$ cat src/rtl/mem_pkg.sv
// Shared memory-side encodings for the data cache controller
// and the future icache arbiter.
package mem_pkg;

    localparam logic [1:0] WIDTH_BYTE = 2'd0;
    localparam logic [1:0] WIDTH_HALF = 2'd1;
    localparam logic [1:0] WIDTH_WORD = 2'd2;

    localparam logic [1:0] IO_HI_REGION = 2'b11;

    typedef enum logic [1:0] {
        DC_IDLE,
        DC_ISSUE,
        DC_DRAIN,
        DC_DONE
    } dc_state_t;

    // Index of the final byte of an access; width 3 behaves as a word.
    function automatic logic [1:0] last_cnt(input logic [1:0] width);
        logic [1:0] r;
        case (width)
            WIDTH_BYTE: r = 2'd0;
            WIDTH_HALF: r = 2'd1;
            default:    r = 2'd3;
        endcase
        return r;
    endfunction

endpackage

$ cat src/rtl/dcache_controller_load_extender.sv
// Merges an in-flight read byte into the assembly word and
// sign/zero-extends the result to 32 bits.
module load_extender
    import mem_pkg::*;
(
    input  logic [31:0] asm_val,
    input  logic        pend,
    input  logic [1:0]  lane,
    input  logic [7:0]  din,
    input  logic [1:0]  width,
    input  logic        sign_ext,
    output logic [31:0] merged,
    output logic [31:0] ext_val
);

    always_comb begin
        merged = asm_val;
        if (pend) begin
            merged[{lane, 3'b000} +: 8] = din;
        end
    end

    always_comb begin
        ext_val = merged;
        case (width)
            WIDTH_BYTE: ext_val = {{24{sign_ext & merged[7]}}, merged[7:0]};
            WIDTH_HALF: ext_val = {{16{sign_ext & merged[15]}}, merged[15:0]};
            default:    ext_val = merged;
        endcase
    end

endmodule

$ cat src/rtl/dcache_controller.sv
// Byte-serial load/store unit between the LSB and the memory arbiter.
// Optional DCACHE_MISALIGN_CHECK_EN aborts on misaligned or width-3 requests.
module dcache_controller
    import mem_pkg::*;
#(
    parameter int         ADDR_W = 18,
    parameter logic [1:0] IO_HI  = IO_HI_REGION
) (
    input  logic              clk,
    input  logic              rst,
    input  logic              hci_rdy,
    input  logic              dcache_rw_en,
    input  logic              dcache_write_mode,
    input  logic [1:0]        dcache_width,
    input  logic              dcache_sign_ext,
    input  logic [ADDR_W-1:0] dcache_addr,
    input  logic [31:0]       dcache_value,
    output logic              dcache_idle,
    output logic              dcache_rw_feedback_en,
    output logic [31:0]       dcache_load_val,
    input  logic              io_buffer_full,
    output logic              mem_en,
    output logic              mem_wr,
    output logic [ADDR_W-1:0] mem_a,
    output logic [7:0]        mem_dout,
    input  logic [7:0]        mem_din
);

    dc_state_t         state;
    dc_state_t         state_n;
    logic [1:0]        cnt;
    logic [ADDR_W-1:0] addr_q;
    logic [1:0]        width_q;
    logic              mode_q;
    logic              sext_q;
    logic [31:0]       value_q;
    logic [31:0]       asm_q;
    logic              pend_q;
    logic [1:0]        lane_q;
    logic [31:0]       load_val_q;

    logic              accept;
    logic              io_stall;
    logic              is_last;
    logic [31:0]       merged;
    logic [31:0]       ext_val;

    assign accept = hci_rdy && dcache_rw_en &&
                    (state == DC_IDLE || state == DC_DONE);

    // Only stores into the IO window back-pressure on the IO sink.
    assign io_stall = mode_q && (addr_q[ADDR_W-1 -: 2] == IO_HI) &&
                      io_buffer_full;

    assign is_last = (cnt == last_cnt(width_q));

    assign mem_en   = hci_rdy && (state == DC_ISSUE) && !io_stall;
    assign mem_wr   = (state == DC_ISSUE) && mode_q;
    assign mem_a    = (state == DC_ISSUE) ? addr_q + ADDR_W'(cnt) : '0;
    assign mem_dout = (state == DC_ISSUE) ? value_q[{cnt, 3'b000} +: 8]
                                          : 8'h00;

    assign dcache_idle           = (state == DC_IDLE);
    assign dcache_rw_feedback_en = (state == DC_DONE);
    assign dcache_load_val       = load_val_q;

    load_extender u_ext (
        .asm_val  (asm_q),
        .pend     (pend_q),
        .lane     (lane_q),
        .din      (mem_din),
        .width    (width_q),
        .sign_ext (sext_q),
        .merged   (merged),
        .ext_val  (ext_val)
    );

    always_comb begin
        state_n = state;
        if (hci_rdy) begin
            case (state)
                DC_IDLE: begin
                    if (accept) state_n = DC_ISSUE;
                end
                DC_ISSUE: begin
                    if (mem_en && is_last) begin
                        state_n = mode_q ? DC_DONE : DC_DRAIN;
                    end
                end
                DC_DRAIN: state_n = DC_DONE;
                DC_DONE:  state_n = accept ? DC_ISSUE : DC_IDLE;
                default:  state_n = DC_IDLE;
            endcase
        end
    end

    always_ff @(posedge clk) begin
        if (rst) begin
            state      <= DC_IDLE;
            cnt        <= 2'd0;
            addr_q     <= '0;
            width_q    <= WIDTH_BYTE;
            mode_q     <= 1'b0;
            sext_q     <= 1'b0;
            value_q    <= 32'h0;
            asm_q      <= 32'h0;
            pend_q     <= 1'b0;
            lane_q     <= 2'd0;
            load_val_q <= 32'h0;
        end else begin
            state <= state_n;
            // Read bytes land regardless of hci_rdy on the following edge.
            asm_q  <= merged;
            pend_q <= mem_en && !mode_q;
            lane_q <= cnt;
            if (accept) begin
                addr_q  <= dcache_addr;
                width_q <= dcache_width;
                mode_q  <= dcache_write_mode;
                sext_q  <= dcache_sign_ext;
                value_q <= dcache_value;
                cnt     <= 2'd0;
            end else if (mem_en) begin
                cnt <= cnt + 2'd1;
            end
            if (hci_rdy && state == DC_DRAIN) begin
                load_val_q <= ext_val;
            end
        end
    end

`ifdef DCACHE_MISALIGN_CHECK_EN
    always_ff @(posedge clk) begin
        if (!rst && accept) begin
            if ((dcache_width == WIDTH_HALF && dcache_addr[0]) ||
                (dcache_width == WIDTH_WORD && dcache_addr[1:0] != 2'b00) ||
                (dcache_width == 2'd3)) begin
                $fatal(1, "dcache misaligned access addr=%h width=%0d",
                       dcache_addr, dcache_width);
            end
        end
    end
`else
`endif

endmodule

$ cat config.mk
export PLATFORM = ihp-sg13g2
export DESIGN_NAME = dcache_controller
export DESIGN_NICKNAME = d
export VERILOG_FILES = /design/src/rtl/mem_pkg.sv /design/src/rtl/dcache_controller_load_extender.sv /design/src/rtl/dcache_controller.sv
export SDC_FILE = /design/constraint.sdc
export NUM_CORES = 1
export LEC_CHECK = 0
export ABC_AREA = 1
export BUFFER_PORTS_ARGS = -buffer_cell sg13g2_buf_2
export CAP_MARGIN = 10
export CELL_PAD_IN_SITES_DETAIL_PLACEMENT = 1
export CELL_PAD_IN_SITES_GLOBAL_PLACEMENT = 2
export CORE_ASPECT_RATIO = 1.4
export CORE_MARGIN = 20
export CORE_UTILIZATION = 38
export DETAILED_ROUTE_END_ITERATION = 16
export PLACE_DENSITY_LB_ADDON = 0.12
export SYNTH_ARGS = -nofsm -noshare
export SYNTH_HDL_FRONTEND = slang
export SYNTH_SLANG_ARGS = --single-unit
$ cat constraint.sdc
create_clock -name clk -period 2.2 [get_ports clk]
set_input_delay 0.22 -clock clk [delete_from_list [all_inputs] [get_ports clk]]
set_output_delay 0.22 -clock clk [all_outputs]
set_load 0.005 [all_outputs]
==> flow_summary_export.csv <==
group,metric,value,unit
flow_run,drv_cap,0,
synthesis,yosys_register_bits,125,
cells_and_area,layout-drive-gt1-share,20.1,%
critical_path,endpoint_kind,"primary output",
synthesis,synth.yosys.seq_area_share,57.0,%
cts,cts_max_path_buffers,3,
place,placed_area,12900,um2
sta,finalHoldViolCount,0,
synthesis,avgSynthCellArea,15.5,um2
pwr,p_int,5.60,mW
cts,htreeDepth,5,
die,initial_utilization,39.4,%
grt,grt_pass1_vias,5965,
cells_and_area,final.fill_count,1913,
outcome,status,"complete, but fails checks",
grt,track_usage,8.02,%
pwr,combPwrFrac,6.8,%
cells_and_area,postLayoutCellArea,14800,um2
drt,first_pass_iters,4,
cts,cts.sinks,125,
die,tap_cells,0,
synthesis,postSynthCellCount,694,
synthesis,yosys.cell_types.count,20,
cells_and_area,n_antenna_cell,0,
die,fp.dieArea,43500,um2
synthesis,syn_area,10800,um2
critical_path,required,1.98,ns
pwr,pwr-share-seq,48.9,%
drt,drt-total-wl,25700,um
sta,layout_min_cycle_time,2.18,ns
sta,slew-limit-headroom,84.0,%
place,portBuffers,128,
cts,cts_buffers,49,
grt,antenna_found_initial,0,
critical_path,criticalPathCategory,"flip-flop to primary output",
pwr,clockPowerShare,44.3,%
grt,grt_remaining_overflow,0,
worst_hold_path,min-delay-path-class,"input port to flip-flop",
die,die_w,182,um
die,core-area,27300,um2
cts,cts_root_buf,"buf_8",
drt,antenna_left,0,
pwr,leakagePower,765,nW
sta,worst_slew_pin_slew,0.400,ns
drt,route.detailed.drc,0,
place,dp_hpwl,19900,um
cells_and_area,nets,1111,
cells_and_area,areaGrowthSynthToFinish,37.6,%
drt,vias,5394,
place,place.gp.congestion,0.549,
sta,setup_viol,0,
die,ios,129,
drt,wl_per_cell,24.6,um
pwr,power_density,461,nW/um2
cts,cts_tree,"done",
cts,insertion_delay,0.36,ns
sta,clock_skew,0.00525,ns
critical_path,path_max_fanout,3,
pwr,swShare,17.8,%
cts,clk_pin_slew,0.02,ns
critical_path,worstPathArrival,1.96,ns
sta,post-route-period-util,99.2,%
cells_and_area,final_util,54.2,%
sta,finalMaxSlewViolations,0,
drt,drtIter0Drc,128,
sta,drv_fanout,1,
cells_and_area,final_common_cell,"a21oi_1",
grt,grt_pass1_wl,40100,um
pwr,switchingPower,1.21,mW
sta,rsz0062_at_grt,"true",
pwr,p_total,6.81,mW
pwr,ir_drop,8.19,mV
critical_path,start_kind,"flip-flop",
sta,fmax,458,MHz
cells_and_area,final_cell_mix,"139 x a21oi_1, 132 x buf_2, 125 x tiehi, 121 x dfrbpq_1, 115 x o21ai_1",
synthesis,synthesis.yosys.warnings,1,
outcome,violations,"max-fanout violations",
drt,viasPerCell,5.16,
die,rows,51,
grt,grt_max_degree,17,
die,die_y,239,um
==> per-layer routing <==
metal   GRT usage, %  vias to the layer above  wire, um
Metal1             -                     2975         -
Metal2          21.7                     2387     15300
Metal3          11.5                       32     10200
Metal4             0                        0       178
Metal5             0                        -         0
==> synthesized netlist by cell type, drive strengths merged <==
master | count | share of area [%]
a21oi | 139 | 12
and2 | 9 | 0.76
buf | 48 | 3.3
dfrbpq | 125 | 57
inv | 84 | 4.3
nand2 | 31 | 2.1
nand2b | 17 | 1.4
nand3 | 6 | 0.51
nand4 | 4 | 0.41
nor2 | 82 | 5.6
nor2b | 5 | 0.42
nor3 | 24 | 2.3
nor4 | 2 | 0.20
o21ai | 115 | 9.7
tiehi | 1 | 0.068
xnor2 | 2 | 0.27
==> flip-flops by register name, summed over array words and instances (netlist names) <==
| name | cells |
|---|---|
| state | 2 |
| sext_q | 1 |
| cnt | 2 |
| dcache_load_val | 32 |
| mode_q | 1 |
| pend_q | 1 |
| asm_q | 32 |
| addr_q | 18 |
| value_q | 32 |
| width_q | 2 |
| lane_q | 2 |
==> stage by stage <==
| step | worst slack [ns] | setup TNS (ns) | hold WS, ns | cells |
|---|---|---|---|---|
| after floorplan | 0.637 | 0 | 0.250 | 818 |
| after global placement | 0.284 | 0 | 0.278 | 964 |
| after global routing | -0.212 | -0.946 | 0.0147 | 1045 |
| after detailed placement | 0.173 | 0 | 0.273 | 964 |
| final | 0.0184 | 0 | 0.0362 | 1045 |
| after CTS | -0.0160 | -0.0201 | 0.0153 | 1051 |
==> final timing paths <==
kind | from | end | slack (ns) | depth (start not counted)
max | cnt[0]$_SDFFE_PP0P_ | mem_a[16] | 0.02 | 14
min | rst | asm_q[1]$_SDFF_PP0_ | 0.04 | 2
max reg2reg | state[1]$_SDFFE_PP0P_ | dcache_load_val[28]$_SDFFE_PP0P_ | 0.61 | 7
min reg2reg | mode_q$_SDFFE_PP0P_ | pend_q$_SDFF_PP0_ | 0.28 | 1
==> critical path, stage by stage (launching register included) <==
cell	delay [ns]
dfrbpq_2	0.18
nand2_2	0.06
o21ai_1	0.12
buf_1	0.10
nand4_1	0.16
nor3_2	0.15
nand4_1	0.17
nor3_2	0.11
nand4_1	0.16
buf_2	0.12
nor2_2	0.07
nand2_1	0.06
nand2_1	0.04
nor2_1	0.03
buf_2	0.07
==> what timing repair did <==
| action | in CTS | in global routing |
|---|---|---|
| pin swaps | 10 | 11 |
| hold endpoints to repair | 0 | 0 |
| setup buffers | 35 | 6 |
| resized for setup | 8 | 17 |
| gates cloned | 0 | 0 |
| setup endpoints to repair | 5 | 11 |
| hold buffers | 0 | 0 |
==> power groups by stage <==
stage | Combinational (mW) | Sequential [mW] | Clock (mW)
6_report | 0.463 | 3.33 | 3.02
5_1_grt | 0.526 | 3.34 | 3.17
4_1_cts | 0.461 | 3.33 | 3.05
3_5_place_dp | 0.455 | 3.35 | 0
3_3_place_gp | 0.442 | 3.35 | 0
2_1_floorplan | 0.255 | 3.34 | 0
==> layout make-up <==
type	instances	area [um2]	area share, %
Sequential cell	125	6130	41.4
Multi-Input combinational cell	436	3890	26.3
Timing Repair Buffer	223	1880	12.7
Clock buffer	49	1500	10.2
Clock inverter	3	16.3	0.110
Inverter	84	459	3.10
Tie cell	125	907	6.13
==> cells by family (layout without fill, tap and decap cells) <==
logic type | count (synthesis) | after routing | synth area share, %
buf+inv | 132 | 359 | 7.51
flops | 125 | 125 | 57.0
xor+xnor | 2 | 2 | 0.270
other cells | 1 | 125 | 0.0675
simple gates | 180 | 180 | 13.8
compound gates | 254 | 254 | 21.4
No activity file was read; power rests on OpenSTA's default activity.
